[src/rtl/flash_prog_sequencer.sv]
// Bus-write sequencer for a 16-bit NOR flash: issues JEDEC unlock/command cycles,
// then polls RY/BY# with a timeout. All outputs are registered.
module flash_prog_sequencer #(
    parameter int                   SETUP_CYCLES  = 1,
    parameter int                   WE_LOW_CYCLES = 2,
    parameter int                   SETTLE_CYCLES = 4,
    parameter int                   TIMEOUT_W     = 24,
    parameter logic [TIMEOUT_W-1:0] TIMEOUT_MAX   = 24'hFFFFFF
) (
    input  logic        CLK_MCU,
    input  logic        nRESET,
    input  logic        CMD_VALID,
    output logic        CMD_READY,
    input  logic [1:0]  CMD_OP,
    input  logic [18:1] CMD_ADDR,
    input  logic [15:0] CMD_DATA,
    output logic [18:1] FL_ADDR,
    output logic [15:0] FL_DATA,
    output logic        FL_DATA_OE,
    output logic        nFLASH_WE,
    output logic        nFLASH_OE,
    input  logic        nFLASH_BUSY,
    output logic        SEQ_DONE,
    output logic        SEQ_ERROR
);

    typedef enum logic [2:0] {
        ST_IDLE, ST_SETUP, ST_STROBE, ST_HOLD, ST_SETTLE, ST_POLL, ST_FINISH
    } state_t;

    localparam logic [7:0]           SETUP_LAST  = 8'(SETUP_CYCLES - 1);
    localparam logic [7:0]           WE_LAST     = 8'(WE_LOW_CYCLES - 1);
    localparam logic [7:0]           SETTLE_LAST = 8'(SETTLE_CYCLES - 1);
    localparam logic [TIMEOUT_W-1:0] TO_LAST     = TIMEOUT_MAX - TIMEOUT_W'(1);

    // Address/data of bus write idx for the given command.
    function automatic logic [33:0] bus_write(input logic [1:0] op, input logic [2:0] idx,
                                              input logic [18:1] addr, input logic [15:0] data);
        logic [33:0] w;
        case (op)
            2'b00: begin
                case (idx)
                    3'd0:    w = {18'h00555, 16'h00AA};
                    3'd1:    w = {18'h002AA, 16'h0055};
                    3'd2:    w = {18'h00555, 16'h00A0};
                    default: w = {addr, data};
                endcase
            end
            2'b01, 2'b10: begin
                case (idx)
                    3'd0, 3'd3: w = {18'h00555, 16'h00AA};
                    3'd1, 3'd4: w = {18'h002AA, 16'h0055};
                    3'd2:       w = {18'h00555, 16'h0080};
                    default:    w = (op == 2'b01) ? {addr, 16'h0030} : {18'h00555, 16'h0010};
                endcase
            end
            default: w = {addr, 16'h00F0};
        endcase
        return w;
    endfunction

    // Index of the final bus write for the given command.
    function automatic logic [2:0] last_idx(input logic [1:0] op);
        logic [2:0] n;
        case (op)
            2'b00:        n = 3'd3;
            2'b01, 2'b10: n = 3'd5;
            default:      n = 3'd0;
        endcase
        return n;
    endfunction

    state_t               state_r, state_s;
    logic [2:0]           idx_r, idx_s;
    logic [7:0]           ph_r, ph_s;
    logic [TIMEOUT_W-1:0] to_r, to_s;
    logic [1:0]           op_r, op_s;
    logic [18:1]          caddr_r, caddr_s;
    logic [15:0]          cdata_r, cdata_s;
    logic                 err_r, err_s;
    logic                 ready_r, ready_s;
    logic                 done_r, done_s;
    logic                 we_n_r, we_n_s;
    logic                 oe_r, oe_s;
    logic [18:1]          fl_addr_r, fl_addr_s;
    logic [15:0]          fl_data_r, fl_data_s;
    logic                 busy_meta_r, busy_sync_r;
    logic                 accept_s;

    assign CMD_READY  = ready_r;
    assign SEQ_DONE   = done_r;
    assign SEQ_ERROR  = err_r;
    assign nFLASH_WE  = we_n_r;
    assign nFLASH_OE  = 1'b1;
    assign FL_DATA_OE = oe_r;
    assign FL_ADDR    = fl_addr_r;
    assign FL_DATA    = fl_data_r;

    // Two-flop synchronizer for RY/BY#; resets to "ready".
    always_ff @(posedge CLK_MCU) begin
        if (!nRESET) begin
            busy_meta_r <= 1'b1;
            busy_sync_r <= 1'b1;
        end else begin
            busy_meta_r <= nFLASH_BUSY;
            busy_sync_r <= busy_meta_r;
        end
    end

    // Next-state, counters and next values of the registered outputs.
    always_comb begin
        state_s  = state_r;
        idx_s    = idx_r;
        ph_s     = ph_r;
        to_s     = to_r;
        err_s    = err_r;
        op_s     = op_r;
        caddr_s  = caddr_r;
        cdata_s  = cdata_r;
        accept_s = CMD_VALID & ready_r;

        case (state_r)
            ST_IDLE: begin
                if (accept_s) begin
                    state_s = ST_SETUP;
                    idx_s   = 3'd0;
                    ph_s    = 8'd0;
                    err_s   = 1'b0;
                    op_s    = CMD_OP;
                    caddr_s = CMD_ADDR;
                    cdata_s = CMD_DATA;
                end else begin
                    state_s = ST_IDLE;
                end
            end
            ST_SETUP: begin
                if (ph_r == SETUP_LAST) begin
                    state_s = ST_STROBE;
                    ph_s    = 8'd0;
                end else begin
                    ph_s = ph_r + 8'd1;
                end
            end
            ST_STROBE: begin
                if (ph_r == WE_LAST) begin
                    state_s = ST_HOLD;
                    ph_s    = 8'd0;
                end else begin
                    ph_s = ph_r + 8'd1;
                end
            end
            ST_HOLD: begin
                if (idx_r != last_idx(op_r)) begin
                    state_s = ST_SETUP;
                    idx_s   = idx_r + 3'd1;
                end else if (op_r == 2'b11) begin
                    state_s = ST_FINISH;
                end else begin
                    state_s = ST_SETTLE;
                    ph_s    = 8'd0;
                end
            end
            ST_SETTLE: begin
                to_s = '0;
                if (ph_r == SETTLE_LAST) begin
                    state_s = ST_POLL;
                    ph_s    = 8'd0;
                end else begin
                    ph_s = ph_r + 8'd1;
                end
            end
            ST_POLL: begin
                if (busy_sync_r) begin
                    state_s = ST_FINISH;
                end else if (to_r == TO_LAST) begin
                    state_s = ST_FINISH;
                    to_s    = TIMEOUT_MAX;
                    err_s   = 1'b1;
                end else begin
                    to_s = to_r + TIMEOUT_W'(1);
                end
            end
            ST_FINISH: state_s = ST_IDLE;
            default:   state_s = ST_IDLE;
        endcase

        ready_s = (state_s == ST_IDLE);
        done_s  = (state_s == ST_FINISH);
        we_n_s  = (state_s != ST_STROBE);
        oe_s    = (state_s == ST_SETUP) || (state_s == ST_STROBE) || (state_s == ST_HOLD);
        // Bus values are loaded in SETUP and then simply held.
        if (state_s == ST_SETUP) begin
            {fl_addr_s, fl_data_s} = bus_write(op_s, idx_s, caddr_s, cdata_s);
        end else begin
            fl_addr_s = fl_addr_r;
            fl_data_s = fl_data_r;
        end
    end

    // State, counters, captured command and output registers.
    always_ff @(posedge CLK_MCU) begin
        if (!nRESET) begin
            state_r   <= ST_IDLE;
            idx_r     <= 3'd0;
            ph_r      <= 8'd0;
            to_r      <= '0;
            op_r      <= 2'b00;
            caddr_r   <= 18'h00000;
            cdata_r   <= 16'h0000;
            err_r     <= 1'b0;
            ready_r   <= 1'b1;
            done_r    <= 1'b0;
            we_n_r    <= 1'b1;
            oe_r      <= 1'b0;
            fl_addr_r <= 18'h00000;
            fl_data_r <= 16'h0000;
        end else begin
            state_r   <= state_s;
            idx_r     <= idx_s;
            ph_r      <= ph_s;
            to_r      <= to_s;
            op_r      <= op_s;
            caddr_r   <= caddr_s;
            cdata_r   <= cdata_s;
            err_r     <= err_s;
            ready_r   <= ready_s;
            done_r    <= done_s;
            we_n_r    <= we_n_s;
            oe_r      <= oe_s;
            fl_addr_r <= fl_addr_s;
            fl_data_r <= fl_data_s;
        end
    end

endmodule

[config.mk]
export PLATFORM = asap7
export DESIGN_NAME = flash_prog_sequencer
export DESIGN_NICKNAME = d
export VERILOG_FILES = /design/src/rtl/flash_prog_sequencer.sv
export SDC_FILE = /design/constraint.sdc
export NUM_CORES = 1
export LEC_CHECK = 0
export BUFFER_PORTS_ARGS = -buffer_cell BUFx4_ASAP7_75t_R
export CAP_MARGIN = 0
export CORE_MARGIN = 1
export CORE_UTILIZATION = 53
export CORNER = TC
export DETAILED_ROUTE_END_ITERATION = 8
export GPL_TIMING_DRIVEN = 0
export PLACE_DENSITY = 0.75
export SYNTH_ARGS = -nofsm -noshare
export SYNTH_HDL_FRONTEND = slang
export SYNTH_SLANG_ARGS = --single-unit
[constraint.sdc]
# times in ps, capacitances in fF
create_clock -name CLK_MCU -period 340 [get_ports CLK_MCU]
set_input_delay 0 -clock CLK_MCU [delete_from_list [all_inputs] [get_ports CLK_MCU]]
set_output_delay 0 -clock CLK_MCU [all_outputs]
set_load 1 [all_outputs]
# Word-level counts from Yosys, hierarchy flattened
# Index checks and enable logic that the tools add are counted.
# totals
regBits	115
out_inout_bits	40
wordCells	104
input_bits	40
# op_classes
bitwise	1
eq_ne	28
n_reduce_logical	18
muxes	38
n_addsub	3
# ops
cell	count
34-bit one-hot mux with 3 select lines	2
34-bit one-hot mux with 2 select lines	1
24-bit two-way mux	2
8-bit two-way mux	6
24-bit one-hot mux with 2 select lines	1
8-bit one-hot mux with 5 select lines	1
18-bit two-way mux	2
34-bit two-way mux	1
16-bit two-way mux	2
3-bit two-way mux	9
24-bit by 1-bit adder with 24-bit output (second input constant)	1
24-bit == test (second input constant)	1
3-bit by 2-bit == test with 1-bit output (second input constant)	6
3-bit one-hot mux with 6 select lines	1
3-bit == test (second input constant)	4
3-bit one-hot mux with 2 select lines	2
2-bit inequality test (second input constant)	5
3-bit by 1-bit == test with 1-bit output (second input constant)	3
3-bit logical NOT	3
8-bit by 1-bit adder with 8-bit output (second input constant)	1
8-bit by 1-bit == test with 1-bit output (second input constant)	1
8-bit by 2-bit == test with 1-bit output (second input constant)	1
8-bit logical NOT	1
4-bit AND reduction	2
other kinds (15)	29

# Depth between registers and ports, before layout
# Gate-level depths: netlist of the first run.
# depth
word_depth	11
mapped_depth	11

# Least setup slack after synthesis of the first run
# OpenSTA, ideal clock, no wires.
# synth_path
path_kind	reg2reg
start	register to_r[0]
end	register to_r[23]
slack_ps	-46.7
stages_incl_launch_ff	9
t_required_ps	322.8
arrival_time_ps	369.5
n_path_buf	0
synth_period_minus_slack_ps	386.7
setup_time_ps	17.2
cell_sequence	DFFHQNx1 -> OR2x2 -> OR5x1 -> OR3x1 -> OR4x1 -> OR2x2 -> OR4x1 -> XOR2x2 -> AND2x2
# synth_via
elab_chain_cells	4
# synth_rtl
element	line_no	rtl
start, declared	76	logic [TIMEOUT_W-1:0] to_r, to_s;
start signal, assigned	221	to_r <= to_s;
24-bit by 1-bit adder with 24-bit output or 24-bit == test (tied branches)	180, 175	
24-bit two-way mux (*)	175	end else if (to_r == TO_LAST) begin
24-bit two-way mux (*)	173	if (busy_sync_r) begin
24-bit one-hot mux with 2 select lines (*)	122	case (state_r)
# Mark *: on every way between the ends. The rest lies on a longest branch, timed or not. The select of a mux whose other input is x is not followed.
# A chain may end at the register's enable or synchronous reset.

# Worst setup path in the final report of the first run
# layout_path
start	register state_r[1]
end	register to_r[23]
# layout_via
elab_chain_cells	3
# layout_rtl
element	line_no	rtl
start, declared	73	state_t state_r, state_s;
start signal, assigned	218	state_r <= state_s;
3-bit == test	122	
2-bit inequality test (no source line) or 2-bit nonzero test (tied branches)	-	
2-bit AND reduction (no source line)	-	
# Parallel ways exist; a longest one is shown, timed or not.

==> results of run 1 <==
-- logic make-up after synthesis --
group                     synth area share
and+or+nand+nor                      0.289
AOI/OAI and AO/OA                    0.189
DFF                                  0.412
buffers and inverters               0.0807
xor gates and xnor gates            0.0295
other                             0.000537
-- path summary, 6_finish.rpt --
kind	end	start	depth (start not counted)	slack, ps
hold / removal	cdata_r[4]	CMD_DATA[4]	6	2
setup / recovery	to_r[23]	state_r[1]	8	-27
setup reg to reg	to_r[23]	state_r[1]	8	-27
hold reg to reg	busy_sync_r	busy_meta_r	1	44
-- per-layer routing --
metal	share of wire	track usage
M2	0.41	0.245
M3	0.48	0.200
M4	0.084	0.0241
M5	0.031	0.0347
M6	0	0
M7	0	0
-- area by class of cell --
| type | count | area [um2] | area share |
|---|---|---|---|
| multi-input cells | 409 | 42.1 | 0.379 |
| well taps | 90 | 2.62 | 0.0236 |
| flip-flops and latches | 115 | 33.6 | 0.302 |
| inverters | 67 | 3.06 | 0.0276 |
| clock buffers | 28 | 5.28 | 0.0475 |
| tie cells | 1 | 0.0437 | 0.000394 |
| repair buffers | 223 | 19.9 | 0.179 |
| clock inverters | 4 | 0.321 | 0.00289 |
| plain buffers | 47 | 4.20 | 0.0378 |
-- metrics by stage --
| stage | setup WS, ps | cells | power (mW) | area [um2] | hold slack, ps |
|---|---|---|---|---|---|
| after detailed placement | -75.6 | 808 | 1.24 | 92.2 | 34.3 |
| after floorplan | -42.0 | 640 | 1.10 | 81.6 | 10.1 |
| after CTS | -22.9 | 970 | 1.85 | 109 | 0.0289 |
| final | -27.4 | 984 | 1.86 | 111 | 2.30 |
| after global placement | -72.8 | 808 | 1.24 | 92.2 | 34.3 |
| after global routing | -35.5 | 984 | 1.92 | 111 | 0.243 |
-- where the power goes --
part	internal [mW]	switching, mW
logic	0.429	0.360
registers	0.544	0.0430
clock network	0.320	0.167
total	1.29	0.570
-- worst register-to-register path, stage by stage, from the launching register on --
cell and delay (ps):
DFFHQNx1 69, INVx2 22, OR5x1 55, OR3x1 35
OR4x1 49, OR2x2 32, OR4x1 39, XOR2x2 35
AND2x2 19
-- registers in the layout (all words and copies together), names as in the netlist, 2 cells and up --
| name | flops |
|---|---|
| to_r | 24 |
| FL_ADDR | 18 |
| caddr_r | 18 |
| FL_DATA | 16 |
| cdata_r | 16 |
| ph_r | 8 |
| idx_r | 3 |
| state_r | 3 |
| op_r | 2 |
-- timing repair --
item,CTS,global route
endpoints found under the setup margin,46,54
pin swaps,43,32
resized for setup,37,18
hold buffers,95,2
hold endpoints to repair,68,2
setup buffers,35,12
gates cloned,1,0
-- synth_stat cells (all sizes together) (12+ instances only) --
cell type	instances	area [um2]
NOR2	27	2.36
OR4	20	2.04
OR2	12	1.05
OA21	18	1.84
AND2	54	4.72
OR3	29	2.54
NAND2	57	4.99
AND3	38	3.32
XOR2	13	2.08
BUF	48	3.63
OA211	38	4.43
INV	67	2.95
DFFHQN	115	33.5
AO21	37	3.24
==> results by group, run 1 <==
Timing
  – # setup viols final: 42
  – Relative slew slack: 0.812
  – Setup TNS: -653 ps
  – Period minus WS final: 367 ps
  – Peak Freq: 2720 MHz
  – Slew Limit Fails: 0
  – Fin crit share: 1.08
  – Worst clock skew: 5.01 ps
  – Worst Tran Pin Value: 60.0 ps
  – Unrepaired setup endpoints after global routing: yes
  – Final hold vios: 0
  – Setup slack after layout: -27.4 ps

Synth
  – Synth Register Bits: 115
  – Most common flop cell mapped by yosys: DFFHQNx1
  – Syn nets: 680
  – Mapped Cells: 640
  – Fraction of synthesis flops using an asynchronous set or reset pin: 0
  – Synth Area per Inst: 0.127 um2
  – Register area share after synthesis: 0.412
  – Yosys cell types: 33
  – Cell Area, Synth: 81.5 um2
  – Yosys warns: 1

Status
  – Outcome: complete, but fails checks
  – Failing checks: negative setup slack

Routing
  – Vias: 6497
  – M2 Routed Length: 700 um
  – Total Wirelength: 1.72 mm
  – M3 routed WL: 823 um
  – M4 routed WL: 145 um
  – Post-DRT Antenna Nets: 0
  – Drt first pass iters: 4
  – Initial drt markers: 175
  – Residual DRC: 0
  – Via density per instance: 6.60
  – Routed WL per cell: 1.75 um

Power and ir drop
  – LEAKAGE: 115 nW
  – P per Cell Area: 16800 nW/um2
  – Worst vdd ir: 5.03 mV

Worst setup path
  – Crit-path cells: INVx2 -> OR5x1 -> OR3x1 -> OR4x1 -> OR2x2 -> OR4x1 -> XOR2x2 -> AND2x2
  – Crit-path most repeated cell: OR4x1
  – Crit-path slowest cell: DFFHQNx1
  – Max incr delay on CP: 69 ps
  – Top cell family by delay on the critical path: simple AND/OR/NAND/NOR gates
  – Data arrival time at the worst-slack endpoint: 436 ps
  – WP data required: 409 ps
  – Kind of end point of the critical path: flop
  – CP max FO: 4
  – CP Class: reg2reg
  – CP bufs+invs: 1
  – CP Launch Type: flop

CTS
  – Worst-path clk slew: 14 ps
  – Root Buffer: BUFx4
  – Inserted Clock Buffers: 17
  – Worst-Skew Late Latency: 82 ps
  – Sink Count: 115
  – Max Buffers Root-to-Sink: 2
  – H-tree depth: 4
  – CTS tree: built

Global routing
  – Gr usage total: 0.103
  – GRT overflow: 0
  – Vias in the first global route: 6159
  – First-pass GRT wire length: 2.83 mm
  – Largest net degree at the start of global routing: 17

Layout
  – Most common cell after layout, fill and taps aside: BUFx2
  – Core Util, Final: 0.740
  – Syn-to-layout area delta: 36.4%
  – Most frequent cells in the layout: 134 x BUFx2, 113 x DFFHQNx1, 79 x BUFx4
  – Final Net Count: 921
  – Fillers: 730
  – Ratio of cells with drive above 1 in the final layout: 0.518
  – Antenna cells: 0

Placed design
  – HPWL after DPL: 1.18 mm
  – Buffers on Ports: 78
  – RD Place Congestion: 0.555

Die
  – Ports: 80
  – Initial cell density of the core: 0.542
  – Die Span Y: 14.4 um
  – Cell Rows: 45
  – Die width: 14.4 um
  – DIE AREA: 207 um2
  – Core Area: 150 um2

Flow run
  – Max Cap Viol: 0

Worst hold path
  – Hold WC Path Type: in2reg
Power figures use the tool's default switching activity.
==> inputs of run 2 (changes only) <==
--- a/config.mk
+++ b/config.mk
@@ -5,6 +5,7 @@
 export SDC_FILE = /design/constraint.sdc
 export NUM_CORES = 1
 export LEC_CHECK = 0
+export ABC_AREA = 1
 export BUFFER_PORTS_ARGS = -buffer_cell BUFx4_ASAP7_75t_R
 export CAP_MARGIN = 0
 export CORE_MARGIN = 1
==> results by group, run 2 <==
Layout
  – Fillers: 802 (+9.9%)
  – Most common cell after layout, fill and taps aside: BUFx2
  – Largest reg by FF count: to_r
  – Fin cells: 1108 (+13%)
  – Antenna cells: 0 (unchanged)
  – Max reg flops: 24 (unchanged)
  – Ratio of cells with drive above 1 in the final layout: 0.418 (-0.0998)
  – Final Net Count: 1041 (+13%)
  – Core Util, Final: 0.728 (-0.0112)
  – Most frequent cells in the layout: 135 x BUFx2, 117 x INVx1, 114 x DFFHQNx1
  – Syn-to-layout area delta: 35.1%

Global routing
  – First-pass GRT wire length: 3.12 mm (+11%)
  – Largest net degree at the start of global routing: 17 (unchanged)
  – Gr usage total: 0.107 (+0.00391)
  – Vias in the first global route: 6910 (+12%)
  – GRT overflow: 0 (unchanged)

Power and ir drop
  – Pwr Total: 1.43 mW (-23%)
  – Worst vdd ir: 4.85 mV (-3.5%)
  – LEAKAGE: 118 nW (+2.7%)
  – P per Cell Area: 12100 nW/um2 (-28%)

Timing
  – Hold_ws: 1.72 ps (-0.585 ps)
  – Worst clock skew: 10.0 ps (+5.01 ps)
  – Period minus WS final: 351 ps (-16.0 ps)
  – # setup viols final: 38 (-9.5%)
  – Relative slew slack: 0.755 (-0.0577)
  – Slew Limit Fails: 0 (unchanged)
  – Worst Tran Pin Value: 78.5 ps (+18.5 ps)
  – Setup slack after layout: -11.4 ps (+16.0 ps)
  – Unrepaired setup endpoints after global routing: yes
  – Peak Freq: 2850 MHz (+4.6%)
  – Fin crit share: 1.03 (-0.0471)
  – Final hold vios: 0 (unchanged)

Die
  – DIE AREA: 221 um2 (+6.8%)
  – Initial cell density of the core: 0.539 (-0.00301)
  – Ports: 80 (unchanged)
  – Die width: 14.9 um (+3.4%)
  – Die Span Y: 14.9 um (+3.4%)
  – Core Area: 163 um2 (+8.5%)
  – Cell Rows: 47 (+4.4%)

Routing
  – Total Wirelength: 1.91 mm (+11%)
  – Via density per instance: 6.25 (-5.4%)
  – Residual DRC: 0 (unchanged)
  – Vias: 6924 (+6.6%)
  – Post-DRT Antenna Nets: 0 (unchanged)
  – Drt first pass iters: 4 (unchanged)
  – Routed WL per cell: 1.72 um (-1.5%)
  – Initial drt markers: 95 (-46%)

Worst setup path
  – Reg-to-reg critical path startpoint: state_r[1]
  – Crit-path slowest cell: DFFHQNx1
  – Kind of end point of the critical path: flop
  – Crit-path most repeated cell: NOR2x2
  – Max incr delay on CP: 66 ps (-3 ps)
  – R2R Setup Slk: -11 ps (+16 ps)
  – WP data required: 407 ps (-2 ps)
  – R2R depth: 10 (+2)
  – CP Launch Type: flop
  – CP bufs+invs: 0 (-1)
  – Crit-path cells: AND3x2 -> AND2x4 -> NAND2x1 -> OA21x2 -> AND2x2 -> NOR2x2 -> OAI21x1 -> NOR2x1 -> NOR2x2 -> AOI21x1
  – Top cell family by delay on the critical path: simple AND/OR/NAND/NOR gates
  – CP max FO: 8 (+4)
  – RR Endpoint: FL_ADDR[8]
  – Data arrival time at the worst-slack endpoint: 418 ps (-18 ps)
  – CP Class: reg2reg

Synth
  – Most common flop cell mapped by yosys: DFFHQNx1
  – Mapped Cells: 748 (+17%)
  – Synth top area cells: DFFHQNx1 38%, NOR2x1 8.8%, AOI21x1 7.2%
  – Yosys cell types: 31 (-6.1%)
  – Syn nets: 788 (+16%)
  – Register area share after synthesis: 0.381 (-0.0303)
  – Synth Area per Inst: 0.118 um2 (-7.6%)
  – Synth Register Bits: 115 (unchanged)
  – Yosys warns: 1 (unchanged)
  – Largest area contributor in the netlist: DFFHQNx1
  – Synth top area share: 0.381 (-0.0303)
  – Fraction of synthesis flops using an asynchronous set or reset pin: 0 (unchanged)
  – Cell Area, Synth: 87.9 um2 (+7.9%)
  – Post-synth top cells: 134 x INVx1, 115 x DFFHQNx1, 88 x NOR2x1, 63 x NAND2x1, 59 x AO21x1
  – Cell with the most instances after synthesis: INVx1

CTS
  – Sink Count: 115 (unchanged)
  – CTS tree: built
  – Max Buffers Root-to-Sink: 2 (unchanged)
  – Root Buffer: BUFx4
  – Inserted Clock Buffers: 17 (unchanged)
  – Worst-Skew Late Latency: 88 ps (+5 ps)
  – Worst-path clk slew: 15 ps (about the same)
  – H-tree depth: 4 (unchanged)

Placed design
  – Placed insts: 919 (+14%)
  – Buffers on Ports: 77 (-1.3%)
  – HPWL after DPL: 1.32 mm (+12%)
  – RD Place Congestion: 0.552 (-0.63%)

Flow run
  – Max Cap Viol: 0 (unchanged)

Worst hold path
  – WHS Path Cells: 6 (unchanged)
  – Hold WC Path Type: in2reg
  – WHS Endpoint: cdata_r[5]
  – HP Start: CMD_DATA[5]

Status
  – Outcome: complete, but fails checks
  – Failing checks: negative setup slack
==> run 2: cell types whose count changed in the layout (fill, tap and decap cells not counted), moves of 22 or more <==
cell	delta
INVx1	+58
NOR2x1	+52
AOI21x1	+50
OA211x2	-35
OAI21x1	+28
AO21x1	+22
==> run 2: repair_timing <==
item | in CTS | in global routing
hold buffers | 112 | 3
gates cloned | 1 | 0
endpoints found under the hold margin | 80 | 3
gates resized for setup | 24 | 12
endpoints found under the setup margin | 48 | 47
pin swaps | 36 | 19
setup buffers | 31 | 10
==> run 2: area by class of cell <==
class,count,area (um2),share of cell area
tie,1,0.0437,0.000368
clock buffer,22,4.72,0.0398
tap,94,2.74,0.0231
timing repair buffer,234,20.3,0.170
inverter,139,6.44,0.0543
multi-input combinational,465,47.2,0.397
buffer,28,2.65,0.0223
clock inverter,10,1.21,0.0102
sequential,115,33.5,0.282
==> run 2: layer usage <==
layer  vias to the layer above  track usage  wire [um]
M7                           -            0          0
M6                           0            0          0
M5                           0       0.0363         78
M4                          83       0.0300        143
M3                         356        0.224        969
M2                        3630        0.230        719
M1                        2855            -          -
==> run 2: where the power goes <==
part           leakage (nW)  switching, mW  internal (mW)
Sequential             25.6         0.0215          0.476
Combinational          84.5          0.230          0.201
Clock                  8.39          0.194          0.309
Total                   118          0.446          0.986
==> run 2: tightest hold or removal path, delay by kind of cell <==
| family | cells | cell delay, ps |
|---|---|---|
| compound gates | 1 | 20 |
| simple gates | 2 | 20 |
| buf+inv | 3 | 58 |
==> run 2: cells by family after synthesis <==
kind of cell	count (synthesis)	synth area share
flops	115	0.381
buf+inv	167	0.0962
other cells	1	0.000497
xor+xnor	6	0.0113
simple gates	281	0.293
compound gates	178	0.217
==> run 2: worst max-delay path by stage <==
stage               startpoint          end  slack, ps  depth (start not counted)
floorplan           state_r[0]  FL_ADDR[12]        -23                         11
global placement    state_r[0]  FL_ADDR[16]        -65                         10
detailed placement  state_r[0]  FL_ADDR[18]        -67                         10
CTS                    op_r[1]  FL_ADDR[18]         -8                         14
global route           op_r[1]   FL_ADDR[8]        -20                         11
finish              state_r[1]   FL_ADDR[8]        -11                         10
==> run 2: stage by stage <==
step	setup slack (ps)	setup TNS, ps	area, um2
after CTS	-7.83	-126	117
final	-11.4	-218	119
after detailed placement	-66.9	-1686	99.2
after global placement	-64.7	-1553	99.2
after global routing	-20.4	-639	119
after floorplan	-22.8	-385	88.6
==> inputs of run 3 (changes only) <==
==> constraint.sdc (replaced) <==
# times in ps, capacitances in fF
create_clock -name CLK_MCU -period 300 [get_ports CLK_MCU]
set_input_delay 0 -clock CLK_MCU [delete_from_list [all_inputs] [get_ports CLK_MCU]]
set_output_delay 0 -clock CLK_MCU [all_outputs]
set_load 1 [all_outputs]
==> results by group, run 3 (synthesized netlist as in run 2, its figures left out) <==
Worst setup path
  – Crit-path cells: BUFx6f -> XOR2x1 -> XOR2x2 -> NOR2x1 -> AO21x2 -> INVx2 -> OAI21x1 -> NOR2x2 -> INVx3 -> BUFx6f -> AO21x1 -> AOI21x1
  – CP max FO: 10 (+2)
  – Top cell family by delay on the critical path: compound AO/OA/AOI/OAI gates
  – R2R Setup Slk: -52 ps (-41 ps)
  – Data arrival time at the worst-slack endpoint: 420 ps (+2 ps)
  – R2R depth: 12 (+2)
  – Path length in cells of the critical path: 12 (+2)
  – WP data required: 368 ps (-39 ps)
  – CP Class: reg2reg
  – Crit-path slowest cell: DFFHQNx1
  – Max incr delay on CP: 53 ps (-14 ps)
  – Kind of end point of the critical path: flop
  – Crit-path most repeated cell: BUFx6f
  – CP bufs+invs: 4 (+4)
  – CP Launch Type: flop

Power and ir drop
  – P per Cell Area: 13700 nW/um2 (+14%)
  – Pwr Total: 1.64 mW (+15%)
  – LEAKAGE: 121 nW (+2.5%)
  – Worst vdd ir: 4.15 mV (-15%)

Global routing
  – Largest net degree at the start of global routing: 17 (unchanged)
  – GRT overflow: 0 (unchanged)
  – Vias in the first global route: 6871 (-0.56%)
  – Gr usage total: 0.107 (about the same)
  – First-pass GRT wire length: 3.12 mm (-0.19%)

CTS
  – Worst-path clk slew: 14 ps (about the same)
  – CTS tree: built
  – Max Buffers Root-to-Sink: 2 (unchanged)
  – Inserted Clock Buffers: 17 (unchanged)
  – Sink Count: 115 (unchanged)
  – H-tree depth: 4 (unchanged)
  – Worst-Skew Late Latency: 84 ps (-4 ps)
  – Root Buffer: BUFx4

Placed design
  – HPWL after DPL: 1.33 mm (+0.60%)
  – RD Place Congestion: 0.542 (-1.8%)
  – Placed insts: 919 (unchanged)
  – Buffers on Ports: 77 (unchanged)

Routing
  – Total Wirelength: 1.92 mm (+0.42%)
  – Routed WL per cell: 1.73 um (+0.24%)
  – Initial drt markers: 100 (+5.3%)
  – Drt first pass iters: 3 (-1)
  – Residual DRC: 0 (unchanged)
  – Via density per instance: 6.43 (+2.9%)
  – Vias: 7141 (+3.1%)
  – Post-DRT Antenna Nets: 0 (unchanged)

Layout
  – Final Net Count: 1045 (+0.38%)
  – Most frequent cells in the layout: 121 x BUFx2, 116 x INVx1, 114 x DFFHQNx1
  – Largest reg by FF count: to_r
  – Fillers: 792 (-1.2%)
  – Syn-to-layout area delta: 36.3%
  – Most common cell after layout, fill and taps aside: BUFx2
  – Fin cells: 1110 (+0.18%)
  – Max reg flops: 24 (unchanged)
  – Antenna cells: 0 (unchanged)
  – Ratio of cells with drive above 1 in the final layout: 0.422 (+0.00410)

Die
  – DIE AREA: 221 um2 (unchanged)
  – Die width: 14.9 um (unchanged)
  – Core Area: 163 um2 (unchanged)
  – Ports: 80 (unchanged)
  – Cell Rows: 47 (unchanged)
  – Initial cell density of the core: 0.539 (unchanged)
  – Die Span Y: 14.9 um (unchanged)

Timing
  – Fin crit share: 1.17 (+0.140)
  – Peak Freq: 2840 MHz (-0.19%)
  – Setup slack after layout: -52.1 ps (-40.7 ps)
  – Relative slew slack: 0.766 (+0.0115)
  – Final hold vios: 0 (unchanged)
  – Period minus WS final: 352 ps (+0.661 ps)
  – Unrepaired setup endpoints after global routing: yes
  – Slew Limit Fails: 0 (unchanged)
  – # setup viols final: 48 (+26%)
  – Worst clock skew: 5.12 ps (-4.91 ps)
  – Worst Tran Pin Value: 74.8 ps (-3.68 ps)

Flow run
  – Max Cap Viol: 0 (unchanged)

Worst hold path
  – WHS Path Cells: 6 (unchanged)
  – Hold WC Path Type: in2reg

Status
  – Failing checks: negative setup slack
  – Outcome: complete, but fails checks
## run 3: worst paths after layout
path | from | end
min | CMD_DATA[5] | cdata_r[5]
max | op_r[1] | FL_ADDR[6]
min reg2reg | busy_meta_r | busy_sync_r
max reg2reg | op_r[1] | FL_ADDR[6]
## run 3: final cells by class
class,count,area [um2],share of cell area
Clock buffer,27,5.61,0.0468
Tap cell,94,2.74,0.0229
Multi-Input combinational cell,465,47.4,0.395
Inverter,139,6.52,0.0544
Tie cell,1,0.0437,0.000365
Sequential cell,115,33.5,0.280
Timing Repair Buffer,238,20.9,0.175
Buffer,28,2.84,0.0237
Clock inverter,3,0.248,0.00207
## run 3: stage by stage
| stage | worst slack (ps) | util | area (um2) | hold WS (ps) | setup TNS [ps] |
|---|---|---|---|---|---|
| 2_1_floorplan | -62.8 | - | 88.9 | 10.7 | -2116 |
| 3_3_place_gp | -102 | 0.610 | 99.5 | 35.0 | -3612 |
| 3_5_place_dp | -103 | 0.610 | 99.5 | 35.7 | -3819 |
| 4_1_cts | -51.8 | 0.721 | 118 | 0.0588 | -1743 |
| 5_1_grt | -63.2 | 0.735 | 120 | 0.450 | -2339 |
| 6_report | -52.1 | 0.735 | 120 | 2.42 | -1805 |
## run 3: per-layer routing
metal / GRT usage / wire [um]
M2: 0.232 / 713
M3: 0.226 / 981
M4: 0.0308 / 165
M5: 0.0306 / 59
M6: 0 / 0
M7: 0 / 0
## run 3: where the power goes
| part | internal [mW] | switching, mW | total, mW |
|---|---|---|---|
| sequential | 0.541 | 0.0241 | 0.565 |
| clock | 0.391 | 0.195 | 0.585 |
| combinational | 0.233 | 0.260 | 0.493 |
| total | 1.16 | 0.479 | 1.64 |
## run 3: worst min-delay path, stage by stage
cell and delay [ps]:
BUFx2 15, BUFx4 24, BUFx2 19, NAND2x1 11
OA21x2 20, NOR2x1 9
## run 3: repair_timing
action / in CTS / in global routing
cloned: 0 / 2
hold endpoints to repair: 77 / 5
setup buffers: 41 / 14
pin swaps: 28 / 29
endpoints found under the setup margin: 77 / 68
hold buffers: 100 / 5
gates resized for setup: 28 / 25
